This design was run with a modified .lib file in place of the original IHP SG13G2 PDK's. Gate delays, capacitances and power were changed (see the excerpt below), so these are not the results of the original IHP SG13G2. The PDK's .lef, .gds and wire RC files are unchanged.

### config.mk
export PLATFORM = ihp-sg13g2
export DESIGN_NAME = fc_result_reader
export DESIGN_NICKNAME = d
export VERILOG_FILES = /design/src/rtl/fc_result_reader.sv
export SDC_FILE = /design/constraint.sdc
export NUM_CORES = 1
export LEC_CHECK = 0
export BUFFER_PORTS_ARGS = -buffer_cell sg13g2_buf_2
export CELL_PAD_IN_SITES_DETAIL_PLACEMENT = 2
export CELL_PAD_IN_SITES_GLOBAL_PLACEMENT = 2
export CORE_MARGIN = 20
export CORE_UTILIZATION = 30
export DETAILED_ROUTE_END_ITERATION = 10
export GPL_TIMING_DRIVEN = 0
export LIB_FILES = /design/modified/sg13g2_stdcell_typ_1p20V_25C.lib
export PLACE_DENSITY = 0.71
export SYNTH_ARGS = -nofsm -noshare
export SYNTH_HDL_FRONTEND = slang
export SYNTH_SLANG_ARGS = --single-unit
### constraint.sdc
create_clock -name clk -period 1.7 [get_ports clk]
set_clock_uncertainty 0.05 [all_clocks]
set_input_delay 0.255 -clock clk [delete_from_list [all_inputs] [get_ports clk]]
set_output_delay 0.255 -clock clk [all_outputs]
set_load 0.1 [all_outputs]
### src/rtl/fc_result_reader.sv
// SRAM f class-score reader: streams the ten FC2 scores over valid/ready
// and tracks the signed argmax for the host-side result interface.
module fc_result_reader #(
   parameter int DATA_WIDTH             = 8,
   parameter int DATA_NUM_PER_SRAM_ADDR = 4,
   parameter int CLASS_NUM              = 10
) (
   input  logic                  clk,
   input  logic                  srstn,
   input  logic                  fc2_done,
   output logic [9:0]            sram_raddr_f,
   input  logic [DATA_WIDTH*DATA_NUM_PER_SRAM_ADDR-1:0] sram_rdata_f,
   output logic                  score_valid,
   input  logic                  score_ready,
   output logic [DATA_WIDTH-1:0] score_data,
   output logic [3:0]            score_idx,
   output logic                  result_valid,
   output logic [3:0]            result_class,
   output logic [DATA_WIDTH-1:0] result_score,
   input  logic                  result_ack,
   output logic                  busy
);

   localparam int WORD_W  = DATA_WIDTH * DATA_NUM_PER_SRAM_ADDR;
   localparam int BYTE_CW = $clog2(DATA_NUM_PER_SRAM_ADDR);
   localparam logic [BYTE_CW-1:0] LAST_BYTE =
      BYTE_CW'(DATA_NUM_PER_SRAM_ADDR - 1);
   localparam logic [3:0] LAST_IDX = 4'(CLASS_NUM - 1);

   typedef enum logic [2:0] {
      S_IDLE,
      S_FETCH,
      S_LATCH,
      S_STREAM,
      S_DONE
   } state_t;

   state_t                r_state;
   logic [9:0]            r_ptr;
   logic [9:0]            r_raddr;
   logic [BYTE_CW-1:0]    r_byte;
   logic [WORD_W-1:0]     r_buf;
   logic                  r_vld;
   logic [DATA_WIDTH-1:0] r_data;
   logic [3:0]            r_idx;
   logic                  r_rvld;
   logic [3:0]            r_cls;
   logic [DATA_WIDTH-1:0] r_max;

   logic w_accept;
   logic w_gt;

   assign w_accept = r_vld & score_ready;
   assign w_gt     = $signed(r_data) > $signed(r_max);

   assign sram_raddr_f = r_raddr;
   assign score_valid  = r_vld;
   assign score_data   = r_data;
   assign score_idx    = r_idx;
   assign result_valid = r_rvld;
   assign result_class = r_cls;
   assign result_score = r_max;
   assign busy = (r_state != S_IDLE) && (r_state != S_DONE);

   always_ff @(posedge clk or negedge srstn) begin
      if (!srstn) begin
         r_state <= S_IDLE;
         r_ptr   <= '0;
         r_raddr <= '0;
         r_byte  <= '0;
         r_buf   <= '0;
         r_vld   <= 1'b0;
         r_data  <= '0;
         r_idx   <= '0;
         r_rvld  <= 1'b0;
         r_cls   <= '0;
         r_max   <= '0;
      end else begin
         unique case (r_state)
            S_IDLE: begin
               if (fc2_done) begin
                  r_state <= S_FETCH;
                  r_ptr   <= '0;
                  r_raddr <= '0;
                  r_byte  <= '0;
                  r_idx   <= '0;
               end
            end
            S_FETCH: begin
               r_state <= S_LATCH;
            end
            S_LATCH: begin
               r_buf   <= sram_rdata_f;
               r_data  <= sram_rdata_f[WORD_W-1 -: DATA_WIDTH];
               r_vld   <= 1'b1;
               r_state <= S_STREAM;
            end
            S_STREAM: begin
               if (w_accept) begin
                  // index 0 seeds the max; ties keep the earlier class
                  if (r_idx == 4'd0 || w_gt) begin
                     r_max <= r_data;
                     r_cls <= r_idx;
                  end
                  if (r_idx == LAST_IDX) begin
                     r_vld   <= 1'b0;
                     r_rvld  <= 1'b1;
                     r_state <= S_DONE;
                  end else begin
                     r_idx <= r_idx + 4'd1;
                     if (r_byte == LAST_BYTE) begin
                        r_vld   <= 1'b0;
                        r_byte  <= '0;
                        r_ptr   <= r_ptr + 10'd1;
                        r_raddr <= r_ptr + 10'd1;
                        r_state <= S_FETCH;
                     end else begin
                        r_byte <= r_byte + BYTE_CW'(1);
                        r_buf  <= {r_buf[WORD_W-DATA_WIDTH-1:0],
                                   {DATA_WIDTH{1'b0}}};
                        r_data <= r_buf[WORD_W-DATA_WIDTH-1 -: DATA_WIDTH];
                     end
                  end
               end
            end
            S_DONE: begin
               if (fc2_done) begin
                  r_rvld  <= 1'b0;
                  r_state <= S_FETCH;
                  r_ptr   <= '0;
                  r_raddr <= '0;
                  r_byte  <= '0;
                  r_idx   <= '0;
               end else if (result_ack) begin
                  r_rvld  <= 1'b0;
                  r_state <= S_IDLE;
               end
            end
            default: begin
               r_state <= S_IDLE;
            end
         endcase
      end
   end

endmodule
### ihp-sg13g2_excerpts/config.mk
# Some lines of ihp-sg13g2/config.mk
# A value set with ?= is a default, which the design's own settings replace.
export DONT_USE_CELLS += \
sg13g2_lgcp_1 \
sg13g2_sighold \
sg13g2_slgcp_1 \
sg13g2_dfrbp_2
export IO_PLACER_V ?= Metal2
export IO_PLACER_H ?= Metal3
export MIN_ROUTING_LAYER    ?= Metal2
export MAX_ROUTING_LAYER    ?= Metal5
### ihp-sg13g2_excerpts/tech.lef
# Some lines of ihp-sg13g2/lef/sg13g2_tech.lef
LAYER Metal1
  TYPE ROUTING ;
  DIRECTION HORIZONTAL ;
  PITCH 0.42 ;
  WIDTH 0.16 ;
END Metal1
LAYER Metal2
  TYPE ROUTING ;
  DIRECTION VERTICAL ;
  PITCH 0.48 ;
  WIDTH 0.20 ;
END Metal2
LAYER Metal3
  TYPE ROUTING ;
  DIRECTION HORIZONTAL ;
  PITCH 0.42 ;
  WIDTH 0.20 ;
END Metal3
LAYER Metal4
  TYPE ROUTING ;
  DIRECTION VERTICAL ;
  PITCH 0.48 ;
  WIDTH 0.20 ;
END Metal4
LAYER Metal5
  TYPE ROUTING ;
  DIRECTION HORIZONTAL ;
  PITCH 0.42 ;
  WIDTH 0.20 ;
END Metal5
# Some lines of ihp-sg13g2/lef/sg13g2_stdcell.lef
SITE CoreSite
  CLASS CORE ;
  SIZE 0.48 BY 3.78 ;
END CoreSite
### ihp-sg13g2_excerpts/setRC.tcl
# Some lines of ihp-sg13g2/setRC.tcl
# Resistance in kohm and capacitance in pF, per um of wire. Final timing uses extracted values instead.
set_layer_rc -layer Metal2 -resistance 2.53519E-03 -capacitance 1.69121E-04
set_layer_rc -layer Metal3 -resistance 1.54329E-03 -capacitance 1.82832E-04
set_layer_rc -layer Metal4 -resistance 6.31424E-04 -capacitance 1.66454E-04
set_layer_rc -layer Metal5 -resistance 6.84051E-04 -capacitance 8.57431E-05
set_wire_rc -signal -resistance 2.07259E-03 -capacitance 1.73072E-04
set_wire_rc -clock -resistance 2.48603E-03 -capacitance 1.44812E-04
### ihp-sg13g2_excerpts/modified/cells.lib
/* modified .lib: these are not the original PDK's values */
/* Excerpt of the modified library that the flow read. It holds, for a selection of cell families,
   the type with the most total area after synthesis of the first run. Some cells of the worst setup
   path after layout of the first run are included. Some of that path's arcs have their delay table,
   with only the index points near the path's slews and loads. Of an arc's conditions, only those
   that set its delay on the path are kept. The other tables are samples, cut to their first index
   points. Everything else is left out. */
/* /design/modified/sg13g2_stdcell_typ_1p20V_25C.lib (modified) */
library (sg13g2_stdcell_typ_1p20V_25C) {
  delay_model : table_lookup;
  capacitive_load_unit (1,pf);
  leakage_power_unit : "1pW";
  time_unit : "1ns";
  voltage_unit : "1V";
  input_threshold_pct_fall : 50;
  input_threshold_pct_rise : 50;
  nom_voltage : 1.2;
  output_threshold_pct_fall : 50;
  output_threshold_pct_rise : 50;
  slew_lower_threshold_pct_fall : 20;
  slew_lower_threshold_pct_rise : 20;
  slew_upper_threshold_pct_fall : 80;
  slew_upper_threshold_pct_rise : 80;
  power_lut_template (POWER_7x7ds1) {
    variable_1 : input_transition_time;
    variable_2 : total_output_net_capacitance;
  }
  lu_table_template (TIMING_DELAY_7x7ds1) {
    variable_1 : input_net_transition;
    variable_2 : total_output_net_capacitance;
  }
  power_lut_template (passive_POWER_7x1ds1) {
    variable_1 : input_transition_time;
  }
  cell (sg13g2_a21o_1) {
    area : 12.7008;
    pin (X) {
      direction : "output";
      function : "((A1*A2)+B1)";
      max_capacitance : 0.3;
      timing () {
        related_pin : "B1";
        timing_sense : positive_unate;
        timing_type : combinational;
        when : "(A1 * !A2)";
        cell_rise (TIMING_DELAY_7x7ds1) {
          index_1 ("0.0966, 0.174");
          index_2 ("0.001, 0.0234, 0.039");
          values ( \
            "0.109555, 0.195044, 0.249737", \
            "0.136332, 0.224761, 0.279477" \
          );
        }
      }
    }
    pin (A1) {
      direction : "input";
      capacitance : 0.0033698;
      rise_capacitance : 0.00336038;
      fall_capacitance : 0.00337924;
    }
    pin (A2) {
      direction : "input";
      capacitance : 0.0034811;
      rise_capacitance : 0.00353572;
      fall_capacitance : 0.00342647;
    }
    pin (B1) {
      direction : "input";
      capacitance : 0.00326322;
      rise_capacitance : 0.00334299;
      fall_capacitance : 0.00318346;
    }
  }
  cell (sg13g2_a21oi_1) {
    area : 9.072;
    cell_leakage_power : 61.8176;
    pin (Y) {
      direction : "output";
      function : "!((A1*A2)+B1)";
      max_capacitance : 0.3;
    }
    pin (A1) {
      direction : "input";
      capacitance : 0.00373726;
      rise_capacitance : 0.00370254;
      fall_capacitance : 0.00377198;
    }
    pin (A2) {
      direction : "input";
      capacitance : 0.00378137;
      rise_capacitance : 0.00383882;
      fall_capacitance : 0.00372392;
    }
    pin (B1) {
      direction : "input";
      capacitance : 0.00356908;
      rise_capacitance : 0.00365651;
      fall_capacitance : 0.00348166;
    }
  }
  cell (sg13g2_and4_1) {
    area : 14.5152;
    cell_leakage_power : 136.718;
    pin (X) {
      direction : "output";
      function : "(A*B*C*D)";
      max_capacitance : 0.3;
      timing () {
        related_pin : "A";
        timing_sense : positive_unate;
        timing_type : combinational;
        cell_rise (TIMING_DELAY_7x7ds1) {
          index_1 ("0.0186, 0.0966, 0.174");
          index_2 ("0.001, 0.0234, 0.039");
          values ( \
            "0.0887507, 0.153387, 0.18893", \
            "0.112211, 0.177382, 0.212862", \
            "0.131372, 0.197258, 0.232974" \
          );
        }
      }
    }
    pin (A) {
      direction : "input";
      capacitance : 0.00251196;
      rise_capacitance : 0.00249778;
      fall_capacitance : 0.00252613;
    }
    pin (B) {
      direction : "input";
      capacitance : 0.00264554;
      rise_capacitance : 0.00268208;
      fall_capacitance : 0.00260899;
    }
    pin (C) {
      direction : "input";
      capacitance : 0.00264066;
      rise_capacitance : 0.00268707;
      fall_capacitance : 0.00259425;
    }
    pin (D) {
      direction : "input";
      capacitance : 0.0026491;
      rise_capacitance : 0.00270551;
      fall_capacitance : 0.00259268;
    }
  }
  cell (sg13g2_buf_1) {
    area : 7.2576;
    pin (X) {
      direction : "output";
      function : "A";
      max_capacitance : 0.3;
      timing () {
        related_pin : "A";
        timing_sense : positive_unate;
        timing_type : combinational;
        cell_fall (TIMING_DELAY_7x7ds1) {
          index_1 ("0.0966, 0.174");
          index_2 ("0.001, 0.0234");
          values ( \
            "0.0957391, 0.159192", \
            "0.118072, 0.18308" \
          );
        }
      }
    }
    pin (A) {
      direction : "input";
      capacitance : 0.00251236;
      rise_capacitance : 0.00254493;
      fall_capacitance : 0.0024798;
    }
  }
  cell (sg13g2_buf_2) {
    area : 9.072;
    cell_leakage_power : 107.112;
    pin (X) {
      direction : "output";
      function : "A";
      max_capacitance : 0.6;
    }
    pin (A) {
      direction : "input";
      capacitance : 0.00290738;
      rise_capacitance : 0.00295593;
      fall_capacitance : 0.00285883;
    }
  }
  cell (sg13g2_dfrbpq_1) {
    area : 48.9888;
    cell_leakage_power : 444.149;
    pin (Q) {
      direction : "output";
      function : "IQ";
      max_capacitance : 0.3;
    }
    pin (CLK) {
      direction : "input";
      capacitance : 0.00301895;
      rise_capacitance : 0.00323659;
      fall_capacitance : 0.00276504;
      internal_power () {
        rise_power (passive_POWER_7x1ds1) {
          index_1 ("0.0186, 0.0966, 0.174");
          values ( \
            "0.0118201, 0.0114067, 0.011435" \
          );
        }
      }
    }
    pin (D) {
      direction : "input";
      capacitance : 0.00154739;
      rise_capacitance : 0.00153639;
      fall_capacitance : 0.00155839;
    }
    pin (RESET_B) {
      direction : "input";
      capacitance : 0.00554446;
      rise_capacitance : 0.00555528;
      fall_capacitance : 0.00553543;
    }
    ff (IQ,IQN) {
      clear : "RESET_B'";
      clocked_on : "CLK";
      next_state : "D";
    }
  }
  cell (sg13g2_dfrbpq_2) {
    area : 50.8032;
    pin (Q) {
      direction : "output";
      function : "IQ";
      max_capacitance : 0.6;
      timing () {
        related_pin : "CLK";
        timing_sense : non_unate;
        timing_type : rising_edge;
        cell_rise (TIMING_DELAY_7x7ds1) {
          index_1 ("0.0186, 0.0966");
          index_2 ("0.001, 0.0468");
          values ( \
            "0.200975, 0.287094", \
            "0.246034, 0.332142" \
          );
        }
      }
    }
    pin (CLK) {
      direction : "input";
      capacitance : 0.00302918;
      rise_capacitance : 0.00324719;
      fall_capacitance : 0.00277482;
    }
    pin (D) {
      direction : "input";
      capacitance : 0.00155138;
      rise_capacitance : 0.00154053;
      fall_capacitance : 0.00156223;
    }
    pin (RESET_B) {
      direction : "input";
      capacitance : 0.00559248;
      rise_capacitance : 0.00560378;
      fall_capacitance : 0.00558308;
    }
    ff (IQ,IQN) {
      clear : "RESET_B'";
      clocked_on : "CLK";
      next_state : "D";
    }
  }
  cell (sg13g2_inv_1) {
    area : 5.4432;
    cell_leakage_power : 67.4134;
    pin (Y) {
      direction : "output";
      function : "!(A)";
      max_capacitance : 0.3;
      timing () {
        related_pin : "A";
        timing_sense : negative_unate;
        timing_type : combinational;
        cell_rise (TIMING_DELAY_7x7ds1) {
          index_1 ("0.0186, 0.0966");
          index_2 ("0.001, 0.0234, 0.039");
          values ( \
            "0.0281736, 0.116309, 0.175548", \
            "0.0545718, 0.174509, 0.236109" \
          );
        }
      }
    }
    pin (A) {
      direction : "input";
      capacitance : 0.00338359;
      rise_capacitance : 0.00344466;
      fall_capacitance : 0.00332254;
    }
  }
  cell (sg13g2_mux2_1) {
    area : 18.144;
    cell_leakage_power : 137.95;
    pin (X) {
      direction : "output";
      function : "(!S*A0)+(S*A1)";
      max_capacitance : 0.3;
      timing () {
        related_pin : "A0";
        timing_sense : positive_unate;
        timing_type : combinational;
        cell_rise (TIMING_DELAY_7x7ds1) {
          index_1 ("0.0186, 0.0966, 0.174");
          index_2 ("0.001, 0.0234");
          values ( \
            "0.0917597, 0.173782", \
            "0.133007, 0.215416", \
            "0.161076, 0.244522" \
          );
        }
      }
      internal_power () {
        related_pin : "S";
        rise_power (POWER_7x7ds1) {
          index_1 ("0.0186, 0.0966, 0.174");
          index_2 ("0.001, 0.0234");
          values ( \
            "0.0109829, 0.0114434", \
            "0.0108724, 0.0113095", \
            "0.0108346, 0.0111861" \
          );
        }
      }
    }
    pin (A0) {
      direction : "input";
      capacitance : 0.00239127;
      rise_capacitance : 0.00242779;
      fall_capacitance : 0.00235475;
    }
    pin (A1) {
      direction : "input";
      capacitance : 0.00248076;
      rise_capacitance : 0.00251713;
      fall_capacitance : 0.0024444;
    }
    pin (S) {
      direction : "input";
      capacitance : 0.00434327;
      rise_capacitance : 0.00438307;
      fall_capacitance : 0.00430347;
    }
  }
  cell (sg13g2_nand2_1) {
    area : 7.2576;
    cell_leakage_power : 46.31;
    pin (Y) {
      direction : "output";
      function : "!(A*B)";
      max_capacitance : 0.3;
    }
    pin (A) {
      direction : "input";
      capacitance : 0.00320338;
      rise_capacitance : 0.00324968;
      fall_capacitance : 0.00315708;
    }
    pin (B) {
      direction : "input";
      capacitance : 0.00330571;
      rise_capacitance : 0.00343659;
      fall_capacitance : 0.00317482;
    }
  }
  cell (sg13g2_nand3b_1) {
    area : 12.7008;
    pin (Y) {
      direction : "output";
      function : "!(!A_N*B*C)";
      max_capacitance : 0.3;
      timing () {
        related_pin : "C";
        timing_sense : negative_unate;
        timing_type : combinational;
        cell_fall (TIMING_DELAY_7x7ds1) {
          index_1 ("0.0186, 0.0966");
          index_2 ("0.001, 0.0234");
          values ( \
            "0.0511995, 0.166864", \
            "0.0724384, 0.192908" \
          );
        }
      }
    }
    pin (A_N) {
      direction : "input";
      capacitance : 0.00246704;
      rise_capacitance : 0.0025003;
      fall_capacitance : 0.00243377;
    }
    pin (B) {
      direction : "input";
      capacitance : 0.00330013;
      rise_capacitance : 0.00341746;
      fall_capacitance : 0.00318279;
    }
    pin (C) {
      direction : "input";
      capacitance : 0.00331872;
      rise_capacitance : 0.00345338;
      fall_capacitance : 0.00318407;
    }
  }
  cell (sg13g2_nor2_1) {
    area : 7.2576;
    cell_leakage_power : 61.3634;
    pin (Y) {
      direction : "output";
      function : "!(A+B)";
      max_capacitance : 0.3;
    }
    pin (A) {
      direction : "input";
      capacitance : 0.00288865;
      rise_capacitance : 0.00286157;
      fall_capacitance : 0.00291572;
    }
    pin (B) {
      direction : "input";
      capacitance : 0.00277311;
      rise_capacitance : 0.00284313;
      fall_capacitance : 0.00270307;
    }
  }
  cell (sg13g2_nor2_2) {
    area : 10.8864;
    pin (Y) {
      direction : "output";
      function : "!(A+B)";
      max_capacitance : 0.3;
      timing () {
        related_pin : "B";
        timing_sense : negative_unate;
        timing_type : combinational;
        cell_rise (TIMING_DELAY_7x7ds1) {
          index_1 ("0.0186, 0.0966");
          index_2 ("0.0234, 0.039");
          values ( \
            "0.102297, 0.149324", \
            "0.137239, 0.185323" \
          );
        }
      }
    }
    pin (A) {
      direction : "input";
      capacitance : 0.00551315;
      rise_capacitance : 0.00546972;
      fall_capacitance : 0.00555659;
    }
    pin (B) {
      direction : "input";
      capacitance : 0.0053241;
      rise_capacitance : 0.00546356;
      fall_capacitance : 0.00518463;
    }
  }
  cell (sg13g2_nor3_1) {
    area : 9.072;
    pin (Y) {
      direction : "output";
      function : "!(A+B+C)";
      max_capacitance : 0.3;
      timing () {
        related_pin : "C";
        timing_sense : negative_unate;
        timing_type : combinational;
        cell_rise (TIMING_DELAY_7x7ds1) {
          index_1 ("0.0186, 0.0966");
          index_2 ("0.001, 0.0234");
          values ( \
            "0.0566191, 0.26358", \
            "0.0823258, 0.29388" \
          );
        }
      }
    }
    pin (A) {
      direction : "input";
      capacitance : 0.00286043;
      rise_capacitance : 0.00282162;
      fall_capacitance : 0.00289923;
    }
    pin (B) {
      direction : "input";
      capacitance : 0.00287115;
      rise_capacitance : 0.00286202;
      fall_capacitance : 0.00288029;
    }
    pin (C) {
      direction : "input";
      capacitance : 0.00275382;
      rise_capacitance : 0.00282737;
      fall_capacitance : 0.00268027;
    }
  }
  cell (sg13g2_o21ai_1) {
    area : 9.072;
    cell_leakage_power : 111.443;
    pin (Y) {
      direction : "output";
      function : "!((A1+A2)*B1)";
      max_capacitance : 0.3;
      timing () {
        related_pin : "A1";
        timing_sense : negative_unate;
        timing_type : combinational;
        cell_rise (TIMING_DELAY_7x7ds1) {
          index_1 ("0.0186, 0.0966, 0.174");
          index_2 ("0.001, 0.0234");
          values ( \
            "0.100262, 0.33544", \
            "0.143022, 0.384048", \
            "0.170826, 0.425647" \
          );
        }
      }
      internal_power () {
        related_pin : "B1";
        rise_power (POWER_7x7ds1) {
          index_1 ("0.0186, 0.0966");
          index_2 ("0.001, 0.0234, 0.039");
          values ( \
            "0.00296896, 0.00386929, 0.00385593", \
            "0.00270009, 0.00345551, 0.00352383" \
          );
        }
      }
    }
    pin (A1) {
      direction : "input";
      capacitance : 0.00360756;
      rise_capacitance : 0.00370667;
      fall_capacitance : 0.00350844;
    }
    pin (A2) {
      direction : "input";
      capacitance : 0.00357444;
      rise_capacitance : 0.00377447;
      fall_capacitance : 0.00337442;
    }
    pin (B1) {
      direction : "input";
      capacitance : 0.0034343;
      rise_capacitance : 0.00353059;
      fall_capacitance : 0.00333801;
    }
  }
  cell (sg13g2_or4_1) {
    area : 14.5152;
    cell_leakage_power : 120.386;
    pin (X) {
      direction : "output";
      function : "(A+B+C+D)";
      max_capacitance : 0.3;
      timing () {
        related_pin : "A";
        timing_sense : positive_unate;
        timing_type : combinational;
        cell_rise (TIMING_DELAY_7x7ds1) {
          index_1 ("0.0186, 0.0966, 0.174");
          index_2 ("0.001, 0.0234, 0.039");
          values ( \
            "0.052689, 0.107009, 0.141473", \
            "0.0862914, 0.140492, 0.174968", \
            "0.109511, 0.164675, 0.199026" \
          );
        }
      }
    }
    pin (A) {
      direction : "input";
      capacitance : 0.00261373;
      rise_capacitance : 0.00262703;
      fall_capacitance : 0.00260043;
    }
    pin (B) {
      direction : "input";
      capacitance : 0.00252212;
      rise_capacitance : 0.00255757;
      fall_capacitance : 0.00248668;
    }
    pin (C) {
      direction : "input";
      capacitance : 0.00248903;
      rise_capacitance : 0.00254052;
      fall_capacitance : 0.00243755;
    }
    pin (D) {
      direction : "input";
      capacitance : 0.00240611;
      rise_capacitance : 0.00251144;
      fall_capacitance : 0.00230079;
    }
  }
  cell (sg13g2_xnor2_1) {
    area : 14.5152;
    cell_leakage_power : 183.081;
    pin (Y) {
      direction : "output";
      function : "!(A^B)";
      max_capacitance : 0.3;
      timing () {
        related_pin : "A";
        timing_sense : non_unate;
        timing_type : combinational;
        cell_rise (TIMING_DELAY_7x7ds1) {
          index_1 ("0.0186, 0.0966");
          index_2 ("0.001, 0.0234");
          values ( \
            "0.0446048, 0.15286", \
            "0.067189, 0.179238" \
          );
        }
      }
    }
    pin (A) {
      direction : "input";
      capacitance : 0.00725211;
      rise_capacitance : 0.00729492;
      fall_capacitance : 0.00720929;
    }
    pin (B) {
      direction : "input";
      capacitance : 0.00656392;
      rise_capacitance : 0.0065914;
      fall_capacitance : 0.00653644;
    }
  }
}
Results with the modified .lib:
* Word level (Yosys, flattened, before mapping)
Cells that the tools add are included.
Word-level totals: register bits after elaboration 65, logic and storage cells 85
Operators by class: add/sub/neg operators 3, magnitude comparators 1, eq/ne operators 16, multiplexer cells 38, bitwise gates (word level) 1, reductions and logical operators 16
Operators with widths (number):
- 2-to-1 mux 24 bit | 3
- case mux 24 bit (2 select lines) | 1
- 2-to-1 mux 10 bit | 4
- 2-to-1 mux 8 bit | 3
- case mux 10 bit (2 select lines) | 1
- 2-to-1 mux 3 bit | 6
- case mux 8 bit (2 select lines) | 1
- AND reduction 4 bit | 4
- case mux 3 bit (5 select lines) | 1
- 2-to-1 mux 4 bit | 3
- != test 2 bit, second input constant | 6
- adder 10 x 1 -> 10 bit, second input constant | 1
- != test 3 bit, second input constant | 3
- greater-than comparator 8 bit | 1
- 2-to-1 mux 2 bit | 4
- case mux 4 bit (2 select lines) | 1
- 2-to-1 mux 1 bit | 7
- == test 3 x 2 -> 1 bit, second input constant | 2
- AND reduction 3 bit | 2
- nonzero test 2 bit | 3
- AND reduction 5 bit | 1
- adder 4 x 1 -> 4 bit, second input constant | 1
- == test 4 bit, second input constant | 1
- logical NOT 4 bit | 1
- 13 further kinds | 14

* Logic depth before layout (Yosys ltp)
Gate-level depths: netlist of the first run.
depth in word-level cells 5, mapped depth 9, gate-level depth less buffers 6

* Least setup slack after synthesis of the first run
No wires, ideal clock.
path kind reg-to-reg, from reg r_data[7], in the netlist score_data[7], to reg r_cls[0], in the netlist result_class[0], library setup time 0.158 ns, arrival time 1.779 ns, required time 1.492 ns, slack -0.287 ns, cell stages (with the launch flop) 8, path buffers 1, clock period less this slack 1.987 ns, cells stage by stage dfrbpq_1 > inv_1 > a22oi_1 > a21oi_1 > o21ai_1 > nor2b_2 > buf_8 > mux2_1
On the way: word-level cells in the longest chain between the ends 3
RTL lines:
- start, declared | line 44 | logic [DATA_WIDTH-1:0] r_data;
- start signal, assigned | line 94 | r_data <= sram_rdata_f[WORD_W-1 -: DATA_WIDTH];
- start signal, assigned | line 121 | r_data <= r_buf[WORD_W-DATA_WIDTH-1 -: DATA_WIDTH];
- greater-than comparator 8 bit | line 54 | assign w_gt = $signed(r_data) > $signed(r_max);
- logical OR 1 bit | line 101 | if (r_idx == 4'd0 || w_gt) begin
- AND reduction 3 bit (no source line)
- end signal, assigned | line 103 | r_cls <= r_idx;
- end, declared | line 47 | logic [3:0] r_cls;
Every way passes these cells. A chain may end at the register's enable or synchronous reset.

* Worst setup path after layout of the first run
from reg r_state[1], to reg r_raddr[8], in the netlist sram_raddr_f[8]
On the way: word-level cells in the longest chain between the ends 4, elaborated cells on any way between the ends 11
RTL lines:
- start, declared | line 38 | state_t r_state;
- start signal, assigned | line 67 | r_state <= S_IDLE;
- start signal, assigned | line 82 | r_state <= S_FETCH;
- start signal, assigned | line 90 | r_state <= S_LATCH;
- == test 3 bit / logical NOT 3 bit (equally long branches) | line 79 | unique case (r_state)
- OR reduction 2 bit (no source line)
- != test 2 x 1 -> 1 bit (no source line) / nonzero test 2 bit (equally long branches)
- AND reduction 5 bit (no source line)
- end signal, assigned | line 115 | r_raddr <= r_ptr + 10'd1;
- end, declared | line 40 | logic [9:0] r_raddr;
Several ways; a longest one is shown, not always the timed one.

* The excerpt's cells in the synthesized netlist of the first run
Instances and area:
- dfrbpq_1 | number 65, area 3184.3 µm²
- mux2_1 | number 57, area 1034.2 µm²
- o21ai_1 | number 24, area 217.7 µm²
- nand2_1 | number 26, area 188.7 µm²
- nor2_1 | number 18, area 130.6 µm²
- xnor2_1 | number 8, area 116.1 µm²
- a21oi_1 | number 9, area 81.6 µm²
- inv_1 | number 14, area 76.2 µm²
- and4_1 | number 5, area 72.6 µm²
- buf_2 | number 7, area 63.5 µm²
- nor3_1 | number 5, area 45.4 µm²
- a21o_1 | number 3, area 38.1 µm²
- buf_1 | number 5, area 36.3 µm²
- nand3b_1 | number 2, area 25.4 µm²
- or4_1 | number 1, area 14.5 µm²
- nor2_2 | number 1, area 10.9 µm²
- types not in the excerpt (15) | number 43, area 466.2 µm²
- all cells | number 293, area 5802.3 µm²

* Worst setup path after layout of the first run, arc by arc
Loads are pin plus wire capacitance. Wire resistance can move a delay away from a plain table lookup.
Launch: path kind reg-to-reg, clock arrival at the launching flip-flop 0.3462 ns
Arc by arc:
- dfrbpq_2 | timing arc CLK to Q, transitions rise to rise, input wire delay 0.0000 ns, input slew 0.0336 ns, load 0.0320 pF, arc delay 0.2676 ns, output arrival 0.6138 ns
- nand3b_1 | timing arc C to Y, transitions rise to fall, input wire delay 0.0003 ns, input slew 0.0907 ns, load 0.0046 pF, arc delay 0.0904 ns, output arrival 0.7045 ns
- buf_4 | timing arc A to X, transitions fall to fall, input wire delay 0.0000 ns, input slew 0.0576 ns, load 0.0408 pF, arc delay 0.1217 ns, output arrival 0.8263 ns
- nor2_2 | timing arc B to Y, transitions fall to rise, input wire delay 0.0004 ns, input slew 0.0507 ns, load 0.0280 pF, arc delay 0.1305 ns, output arrival 0.9572 ns
- a21o_2 | timing arc A1 to X, transitions rise to rise, input wire delay 0.0004 ns, input slew 0.1398 ns, load 0.0261 pF, arc delay 0.2296 ns, output arrival 1.1872 ns
- nand4_1 | timing arc C to Y, transitions rise to fall, input wire delay 0.0005 ns, input slew 0.0880 ns, load 0.0148 pF, arc delay 0.1816 ns, output arrival 1.3693 ns
- buf_1 | timing arc A to X, transitions fall to fall, input wire delay 0.0002 ns, input slew 0.1636 ns, load 0.0102 pF, arc delay 0.1418 ns, output arrival 1.5113 ns
- nor3_1 | timing arc C to Y, transitions fall to rise, input wire delay 0.0001 ns, input slew 0.0494 ns, load 0.0040 pF, arc delay 0.0952 ns, output arrival 1.6066 ns
- a21o_1 | timing arc B1 to X, transitions rise to rise, input wire delay 0.0000 ns, input slew 0.0971 ns, load 0.0046 pF, arc delay 0.1234 ns, output arrival 1.7300 ns
End of the path: arrival time 1.7301 ns, required time 1.8520 ns, slack 0.1219 ns

Results with the modified .lib:
==> run summary, run 1 <==
Die area - 32070 um^2
Largest cells by area after synthesis - dfrbpq_1 (55%), mux2_1 (18%), o21ai_1 (3.8%)
Port Buf Inserts - 73
Cells after synthesis - 293
Max Cap Viol - 0
Outcome - complete, but fails checks
Ys Warns - 1
LEAKAGE - 0.4385 uW
Diode count - 0
Critical Path RT - 1.85 ns
Num CTS Buffers - 17
Top Family by Delay on Critical Path - simple AND/OR/NAND/NOR gates
Largest family of logic cells by synthesized area - multiplexers
Relative slew slack - 0.8200
Achievable Freq - 0.6337 GHz
CTS tree - done
Root buffer cell - buf_8
Post-layout min period - 1.578 ns
Delay of the slowest critical-path stage - 0.27 ns
Antenna violations before repair - 0
Fillers - 1235
Tapcells - 0
DRT iter0 DRCs - 73
Post-route ant nets - 0
Mapped Area - 5802 um^2
Starting density of the core - 0.3074
PD cells - 1232 nW/um^2
Simple-gate portion of the synthesized area - 0.1385
Fin nets - 454
CP arrival - 1.73 ns
Final setup viols - 0
Post-synthesis compound-gate area fraction - 0.07128
Drt drc - 0
Top post-synthesis cells by count - dfrbpq_1 (65), mux2_1 (57), nand2_1 (26)
Top FF cell, synth - dfrbpq_1
XOR/XNOR share of the synthesized area - 0.02752
VDD IR max - 11.01 mV
Flops & latches, synth - 65
Area leader, netlist - dfrbpq_1
Tcrit/Tclk final - 0.9283
Routed vias/inst - 5.821
Top Ports - 74
Htree depth - 4
Worst Path Buf+Inv - 2
Syn nets - 330
Crit Path Max Fanout - 7
Largest net degree at the start of global routing - 17
DR top layer - Metal4
Crit path launch type - flop
1st-pass router iterations - 4
CTS clk-pin slew, worst paths - 0.03 ns
Die width - 179.1 um
Distinct cells, synth - 31
Failing checks - fanout limit
Layout cell share with drive strength beyond 1 - 0.3047
Slowest-stage cell, CP - dfrbpq_2
Clock Latency Late Sink - 0.35 ns
Worst Max-Slew Pin Slew - 0.4513 ns
Gr usage total - 0.05992
Sequential cell area - 3215 um^2
Cell Chain, Critical Path - nand3b_1 > buf_4 > nor2_2 > a21o_2 > nand4_1 > buf_1 > nor3_1 > a21o_1
Rows - 36
Total power - 9436 uW
Fin util - 0.4056
Endpoints failing hold - 0
Clock buffer depth - 2
Most frequent cell after synthesis - dfrbpq_1
HPWL Detailed - 10770 um
Metal4 routed WL - 21 um
First-pass GRT wire length - 20790 um
Chip height - 179.1 um
Fin. max-slew vios - 0
Synth top area share - 0.5488
Worst Setup End Kind - flop
Metal2 Wirelength - 7779 um
Vias in the first global route - 2835
CP Class - flop to flop
Via count - 2503
Max-fanout violation count - 1
Register area share after synthesis - 0.5488
GPL Wtd Cong - 0.5068
Metal3 WL post-DR - 5949 um
Multi-input gate area - 2422 um^2
# clock sinks - 65
Area grow syn2layout - 31.96%
R2R setup slack - 0.12 ns
Core area - 18880 um^2
Total Wirelength - 13750 um
GRT overflow - 0
Wirelength per Cell - 31.98 um
Synth Area per Inst - 19.80 um^2
Mux contribution to synthesized area - 0.1782
Worst hold path class - input port to flop
-- path summary, 6_finish.rpt --
| kind | startpoint | end | cells after the start |
|---|---|---|---|
| worst max-delay path | r_state[1] | sram_raddr_f[8] | 8 |
| worst min-delay path | sram_rdata_f[3] | r_buf[3] | 3 |
| worst max register to register | r_state[1] | sram_raddr_f[8] | 8 |
| worst min register to register | r_buf[3] | r_buf[3] | 2 |
| max in group asynchronous | srstn | result_valid | 5 |
| min in group asynchronous | srstn | result_score[4] | 2 |
-- per-layer routing --
layer   up-vias  global-route usage
Metal3        8             0.09165
Metal2     1148              0.1554
Metal1     1347                   -
Metal4        0                   0
Metal5        -                   0
-- state kept, by name (all words and copies together), names as in the netlist --
signal / flops
sram_raddr_f: 10
score_idx: 4
score_valid: 1
r_state: 3
r_byte: 2
result_class: 4
result_valid: 1
score_data: 8
r_buf: 24
result_score: 8
-- area by class of cell --
class / instances / share of cell area
clock buffers: 17 / 0.09787
plain buffers: 13 / 0.01777
inverters: 15 / 0.01137
clock inverters: 15 / 0.01066
flip-flops and latches: 65 / 0.4199
multi-input cells: 200 / 0.3164
repair buffers: 105 / 0.1261
-- per-stage QoR --
step | cells | TNS (ns) | setup WS, ns | cell area [um^2] | hold slack, ns
3_3_place_gp | 366 | 0 | 0.01550 | 6490 | 0.2805
6_report | 430 | 0 | 0.1219 | 7657 | 0.05941
4_1_cts | 420 | 0 | 0.002660 | 7517 | 0.04809
3_5_place_dp | 388 | -6.376 | -0.2321 | 6650 | 0.2865
5_1_grt | 430 | -0.05000 | -0.03466 | 7657 | 0.03955
2_1_floorplan | 293 | 0 | 0.0003967 | 5828 | 0.2692
-- power by group --
part | internal (uW) | total, uW | switching [uW]
sequential | 3030 | 3330 | 302
combinational | 1590 | 3520 | 1930
clock | 1950 | 2580 | 628
-- worst min-delay path, stage by stage --
cell and delay, ns:
buf_2 0.06, nand2_1 0.03, o21ai_1 0.07
-- cells in the final DEF, fill, tap and decap left out, drive strengths merged --
cell type	Yosys	final
nand3b	2	2
a221oi	2	2
nand3	7	7
nor3	5	5
inv	15	30
nor4	4	4
nand4	4	4
or4	1	1
a21o	4	4
o21ai	24	24
mux2	57	57
and3	1	1
nor2b	3	3
and2	4	4
and4	5	5
a21oi	9	9
xnor2	8	8
a22oi	3	3
nand2b	8	8
xor2	3	3
dfrbpq	65	65
nand2	26	26
nor2	19	19
or3	1	1
buf	13	135
-- logic make-up (layout without fill, tap and decap cells) --
group,count (synthesis),after routing
and+or+nand+nor,90,90
AOI/OAI and AO/OA,42,42
muxes,57,57
buffers and inverters,28,165
DFF,65,65
xor gates and xnor gates,11,11
-- what timing repair did --
item	CTS	global route
pin swaps	2	10
hold buffers	0	0
setup endpoints to repair	38	40
setup buffers	0	10
resized for setup	14	12
Note: power is estimated with default switching activity, not from simulation.
==> run 2: changes to the inputs <==
Settings changed: ABC_AREA from default to 1, PLACE_DENSITY 0.71 to 0.76.
Results with the modified .lib:
==> run 2 against run 1 <==
  * The run still ends with fanout limit unresolved
  * Fmax increased by 1.1%
  * First-iteration DRC count increased by 11%
  * Global-route usage increased by 0.43 points
  * Largest cell class unchanged
  * Largest power group unchanged
==> run summary, run 2 <==
Outcome - complete, but fails checks (unchanged)
Failing checks - fanout limit (unchanged)
Max reg flops - 24 (unchanged)
R2R cell count - 8 (unchanged)
Die width - 180.8 um (was 179.1 um)
Mux contribution to synthesized area - 0 (was 0.1782)
Routed vias/inst - 5.525 (was 5.821)
Chip height - 180.8 um (was 179.1 um)
Crit Path Max Fanout - 8 (was 7)
Delay of the slowest critical-path stage - 0.24 ns (was 0.27 ns)
Vias in the first global route - 3414 (was 2835)
Clock buffer depth - 2 (unchanged)
Post-layout min period - 1.560 ns (was 1.578 ns)
Most frequent CP cell - buf_4
Mapped Area - 5944 um^2 (was 5802 um^2)
Starting density of the core - 0.3116 (was 0.3074)
Critical Path RT - 1.80 ns (was 1.85 ns)
Final setup viols - 0 (unchanged)
Tcrit/Tclk final - 0.9179 (was 0.9283)
Largest net degree at the start of global routing - 17 (unchanged)
Max-fanout violation count - 1 (unchanged)
Worst Setup End Kind - flop (unchanged)
Clock Latency Late Sink - 0.35 ns (about the same)
Hold Startpoint - sram_rdata_f[6] (was sram_rdata_f[3])
Worst hold path class - input port to flop (unchanged)
Largest cells by area after synthesis - dfrbpq_1 (54%), nand2_1 (13%), o21ai_1 (7.2%) (was dfrbpq_1 (55%), mux2_1 (18%), o21ai_1 (3.8%))
Relative slew slack - 0.8693 (was 0.8200)
TNS Setup - 0 ns (unchanged)
Top FF cell, synth - dfrbpq_1 (unchanged)
GPL Wtd Cong - 0.5239 (was 0.5068)
Worst setup margin - 0.1396 ns (was 0.1219 ns)
Top Ports - 74 (unchanged)
Slowest-stage cell, CP - dfrbpq_2 (unchanged)
PD cells - 1279 nW/um^2 (was 1232 nW/um^2)
Root buffer cell - buf_8 (unchanged)
Rows - 36 (unchanged)
R2R setup slack - 0.14 ns (was 0.12 ns)
Diode count - 0 (unchanged)
1st-pass router iterations - 4 (unchanged)
GRT overflow - 0 (unchanged)
Distinct cells, synth - 23 (was 31)
Core area - 19070 um^2 (was 18880 um^2)
Endpoints failing hold - 0 (unchanged)
Max Cap Viol - 0 (unchanged)
Total Wirelength - 15210 um (was 13750 um)
LEAKAGE - 0.4323 uW (was 0.4385 uW)
Flops & latches, synth - 65 (unchanged)
Most frequent cell after synthesis - nand2_1 (was dfrbpq_1)
XOR/XNOR share of the synthesized area - 0.002442 (was 0.02752)
First-pass GRT wire length - 23680 um (was 20790 um)
Die area - 32670 um^2 (was 32070 um^2)
Dpl ws - -0.3110 ns (was -0.2321 ns)
DRT iter0 DRCs - 81 (was 73)
Register area share after synthesis - 0.5357 (was 0.5488)
Most flop-heavy register - r_buf (unchanged)
CP arrival - 1.66 ns (was 1.73 ns)
Worst Max-Slew Pin Slew - 0.3278 ns (was 0.4513 ns)
Gr usage total - 0.06420 (was 0.05992)
Top post-synthesis cells by count - nand2_1 (106), dfrbpq_1 (65), o21ai_1 (47) (was dfrbpq_1 (65), mux2_1 (57), nand2_1 (26))
WHS Path Cells - 3 (unchanged)
Area grow syn2layout - 32.81% (was 31.96%)
Tapcells - 0 (unchanged)
Synth top area share - 0.5357 (was 0.5488)
Worst Hold Path EP - r_buf[6] (was r_buf[3])
RR Startpoint - r_state[0] (was r_state[1])
Synth Area per Inst - 14.71 um^2 (was 19.80 um^2)
CP Class - flop to flop (unchanged)
Commonest non-fill, non-tap cells in the layout - nand2_1 (104), buf_2 (80), dfrbpq_1 (62) (was buf_2 (80), mux2_1 (57), dfrbpq_1 (48))
Post-route ant nets - 0 (unchanged)
HPWL Detailed - 11450 um (was 10770 um)
Syn nets - 441 (was 330)
Most common cell after layout, fill and taps aside - nand2_1 (was buf_2)
Achievable Freq - 0.6409 GHz (was 0.6337 GHz)
# clock sinks - 65 (unchanged)
Worst Path Buf+Inv - 4 (was 2)
Top Family by Delay on Critical Path - buffers and inverters (was simple AND/OR/NAND/NOR gates)
Via count - 3039 (was 2503)
CTS clk-pin slew, worst paths - 0.03 ns (about the same)
Largest family of logic cells by synthesized area - simple AND/OR/NAND/NOR gates (was multiplexers)
Cells after synthesis - 404 (was 293)
Port Buf Inserts - 73 (unchanged)
CTS tree - done (unchanged)
Post-synthesis compound-gate area fraction - 0.1041 (was 0.07128)
Num CTS Buffers - 17 (unchanged)
Drt drc - 0 (unchanged)
Cell Chain, Critical Path - nand2_2 > nor2_2 > buf_2 > buf_4 > buf_1 > buf_4 > a21oi_1 > o21ai_1 (was nand3b_1 > buf_4 > nor2_2 > a21o_2 > nand4_1 > buf_1 > nor3_1 > a21o_1)
Fin. max-slew vios - 0 (unchanged)
Placed inst area - 6809 um^2 (was 6650 um^2)
Ys Warns - 1 (unchanged)
Layout cell share with drive strength beyond 1 - 0.2236 (was 0.3047)
Antenna violations before repair - 0 (unchanged)
Area leader, netlist - dfrbpq_1 (unchanged)
VDD IR max - 25.20 mV (was 11.01 mV)
Crit path launch type - flop (unchanged)
R2r endpoint - r_buf[16] (was sram_raddr_f[8])
Wirelength per Cell - 27.66 um (was 31.98 um)
Post-route design area - 7894 um^2 (was 7657 um^2)
Htree depth - 4 (unchanged)
Simple-gate portion of the synthesized area - 0.3049 (was 0.1385)
Fin nets - 574 (was 454)
-- run 2: cell types whose count changed in the layout (fill, tap and decap cells not counted), moves of 12 or more --
cell	change
dfrbpq_1	+14
dfrbpq_2	-14
inv_1	+13
mux2_1	-57
nand2_1	+78
nand2b_1	+12
nand3_1	+23
nor2b_1	+20
o21ai_1	+23
-- run 2: metal layers --
| layer | wire, um | GRT usage |
|---|---|---|
| Metal5 | 0 | 0 |
| Metal4 | 61 | 0 |
| Metal3 | 6659 | 0.1014 |
| Metal2 | 8490 | 0.1624 |
-- run 2: worst min-delay path, cell delays in order --
cell     delay [ns]
buf_2          0.06
nand3_1        0.03
o21ai_1        0.06
-- run 2: report_power, final --
part,total (uW),switching [uW],internal [uW]
combinational,4030,2490,1540
sequential,3460,304,3150
clock,2600,652,1950
-- run 2: cell families (layout without fill, tap and decap cells) --
group,count (synthesis),count (layout)
buf+inv,46,192
flops,65,65
compound gates,68,68
simple gates,224,224
xor+xnor,1,1
-- run 2: worst max-delay path by stage --
| stage | slack (ns) | cells after the start | startpoint | to |
|---|---|---|---|---|
| floorplan | 0.03 | 9 | score_idx[2] | r_buf[6] |
| global placement | 0.06 | 1 | srstn | score_data[1] |
| detailed placement | -0.31 | 11 | r_state[0] | r_buf[10] |
| CTS | 0.002 | 10 | r_state[0] | r_buf[16] |
| global route | -0.01 | 10 | r_state[0] | r_buf[16] |
| finish | 0.14 | 8 | r_state[0] | r_buf[16] |
-- run 2: stage by stage --
stage	cells	total power, uW	hold WS (ns)	utilization
6_report	550	10090	0.05787	0.4139
4_1_cts	544	9886	0.04353	0.4064
3_5_place_dp	505	7042	0.2598	0.3570
3_3_place_gp	477	6767	0.2578	0.3464
5_1_grt	550	10610	0.04492	0.4139
2_1_floorplan	404	5995	0.2796	-
-- run 2: cell type report --
type / instances / area, um^2
fillers: 1313 / 11180
clock buffers: 17 / 749.3
repair buffers: 115 / 1063
plain buffers: 17 / 188.7
multi-input cells: 293 / 2464
inverters: 28 / 157.9
flip-flops and latches: 65 / 3190
clock inverters: 15 / 81.65
-- run 2: what timing repair did --
item	in CTS	in global routing
resized for setup	17	19
endpoints found under the setup margin	36	39
pin swaps	3	5
setup buffers	7	7
hold buffers	0	0
==> run 3: changes to the inputs <==
Settings changed: GPL_TIMING_DRIVEN 0 to default.
Clock period 1.7 ns to 1.45 ns, I/O delays scaled along.
Results with the modified .lib:
==> run 3 against run 2 <==
  * Hold slack worse by 0.039 ns
  * Power is 16% higher
  * Via count is 2.7% lower
  * Highest routed layer unchanged
  * Critical endpoint is now r_buf[12]
  * Routed wire length is 5.7% lower
  * Design area is 0.11% lower
  * The flow still finishes with violations (fanout limit)
==> run summary, run 3 (synthesized netlist as in run 2, its figures left out) <==
Outcome - complete, but fails checks (unchanged)
Failing checks - fanout limit (unchanged)
Vias in the first global route - 3278 (was 3414)
Routed vias/inst - 5.468 (was 5.525)
Tcrit/Tclk final - 0.9600 (was 0.9179)
Post-route ant nets - 0 (unchanged)
Layout cell share with drive strength beyond 1 - 0.2810 (was 0.2236)
Critical Path RT - 1.56 ns (was 1.80 ns)
Rows - 36 (unchanged)
Max Cap Viol - 0 (unchanged)
Gr usage total - 0.06051 (was 0.06420)
Fin. max-slew vios - 0 (unchanged)
VDD IR max - 15.94 mV (was 25.20 mV)
Diode count - 0 (unchanged)
Htree depth - 4 (unchanged)
LEAKAGE - 0.4362 uW (was 0.4323 uW)
Clock buffer depth - 2 (unchanged)
Fin nets - 565 (was 574)
Worst Path Buf+Inv - 2 (was 4)
Final setup viols - 0 (unchanged)
Top Ports - 74 (unchanged)
CP Class - flop to flop (unchanged)
Achievable Freq - 0.7184 GHz (was 0.6409 GHz)
GPL Wtd Cong - 0.5323 (was 0.5239)
Die area - 32670 um^2 (unchanged)
Total Wirelength - 14340 um (was 15210 um)
# clock sinks - 65 (unchanged)
Num CTS Buffers - 17 (unchanged)
Most common cell after layout, fill and taps aside - nand2_1 (unchanged)
Cell Chain, Critical Path - nand2_2 > nor2_2 > o21ai_1 > nand2_1 > nand2_2 > buf_8 > buf_8 > o21ai_1 (was nand2_2 > nor2_2 > buf_2 > buf_4 > buf_1 > buf_4 > a21oi_1 > o21ai_1)
Post-CTS Hold Buffers - 0 (unchanged)
CP arrival - 1.51 ns (was 1.66 ns)
Cell Count, Final, Fillers Out - 541 (was 550)
Placed Cells incl. Taps - 506 (was 505)
Post-layout min period - 1.392 ns (was 1.560 ns)
Top Family by Delay on Critical Path - simple AND/OR/NAND/NOR gates (was buffers and inverters)
Die width - 180.8 um (unchanged)
Crit path launch type - flop (unchanged)
Crit Path Max Fanout - 8 (unchanged)
PD cells - 1486 nW/um^2 (was 1279 nW/um^2)
Port Buf Inserts - 73 (unchanged)
Endpoints failing hold - 0 (unchanged)
Slowest-stage cell, CP - dfrbpq_1 (was dfrbpq_2)
Largest net degree at the start of global routing - 17 (unchanged)
Starting density of the core - 0.3116 (unchanged)
Area grow syn2layout - 32.66% (was 32.81%)
1st-pass router iterations - 4 (unchanged)
Delay of the slowest critical-path stage - 0.24 ns (about the same)
First-pass GRT wire length - 22670 um (was 23680 um)
Core area - 19070 um^2 (unchanged)
Worst hold path class - input port to flop (unchanged)
Via count - 2958 (was 3039)
Relative slew slack - 0.8820 (was 0.8693)
Tapcells - 0 (unchanged)
Fin util - 0.4134 (was 0.4139)
Wirelength per Cell - 26.51 um (was 27.66 um)
Root buffer cell - buf_8 (unchanged)
GRT overflow - 0 (unchanged)
Commonest non-fill, non-tap cells in the layout - nand2_1 (102), buf_2 (89), o21ai_1 (47) (was nand2_1 (104), buf_2 (80), dfrbpq_1 (62))
CTS tree - done (unchanged)
Worst Setup End Kind - flop (unchanged)
Worst Max-Slew Pin Slew - 0.2958 ns (was 0.3278 ns)
Max-fanout violation count - 1 (unchanged)
Clock Latency Late Sink - 0.35 ns (about the same)
DRT iter0 DRCs - 104 (was 81)
Drt drc - 0 (unchanged)
HPWL Detailed - 11340 um (was 11450 um)
Most flop-heavy register - r_buf (unchanged)
Max reg flops - 24 (unchanged)
Chip height - 180.8 um (unchanged)
CTS clk-pin slew, worst paths - 0.03 ns (about the same)
Antenna violations before repair - 0 (unchanged)
==> run 3: layer usage <==
layer   routed length (um)  global-route usage  part of all wire  up-vias
Metal5                   0                   0                 0        -
Metal4                  20                   0            0.0014        0
Metal3                6052             0.09333              0.42        8
Metal2                8267              0.1560              0.58     1329
Metal1                   -                   -                 -     1621
==> run 3: repair_timing <==
action,4_1_cts,5_1_grt
endpoints found under the setup margin,23,45
setup buffers,0,3
pin swaps,0,6
gates resized for setup,8,20
==> run 3: per-stage QoR <==
stage / worst slack (ns) / hold WS, ns / setup TNS [ns] / area, um^2 / power, uW
floorplan: 0.003774 / 0.2796 / 0 / 5988 / 7074
global placement: 0.06228 / 0.2595 / 0 / 6911 / 8188
detailed placement: -0.07024 / 0.2631 / -0.3827 / 6911 / 8350
CTS: 0.02390 / 0.001537 / 0 / 7782 / 11570
global route: -0.01889 / 0.01018 / -0.05305 / 7885 / 12300
finish: 0.05804 / 0.01886 / 0 / 7885 / 11720
==> run 3: final timing paths <==
| check | startpoint | end | slack [ns] | cells past startpoint |
|---|---|---|---|---|
| worst max-delay path | r_state[1] | r_buf[12] | 0.06 | 8 |
| worst max register to register | r_state[1] | r_buf[12] | 0.06 | 8 |
| max in group asynchronous | srstn | r_buf[13] | 0.81 | 3 |
| worst min-delay path | sram_rdata_f[4] | r_buf[4] | 0.02 | 3 |
| min in group asynchronous | srstn | sram_raddr_f[7] | 0.08 | 1 |
| worst min register to register | result_class[0] | result_class[0] | 0.27 | 2 |
==> run 3: tightest hold or removal path, stage by stage <==
cell and delay [ns]:
buf_2 0.06, nand3_1 0.03, o21ai_1 0.06
==> run 3: area by class of cell <==
class                           instances  area [um^2]
Fill cell                            1311        11190
Sequential cell                        65         3230
Multi-Input combinational cell        293         2471
Timing Repair Buffer                  123         1179
Clock buffer                           20        776.6
Inverter                               28        163.3
Clock inverter                         12        65.32
==> run 3: report_power, final <==
part           internal [uW]  switching [uW]
combinational           1700            2860
clock                   2330             737
sequential              3740             333
total                   7780            3930
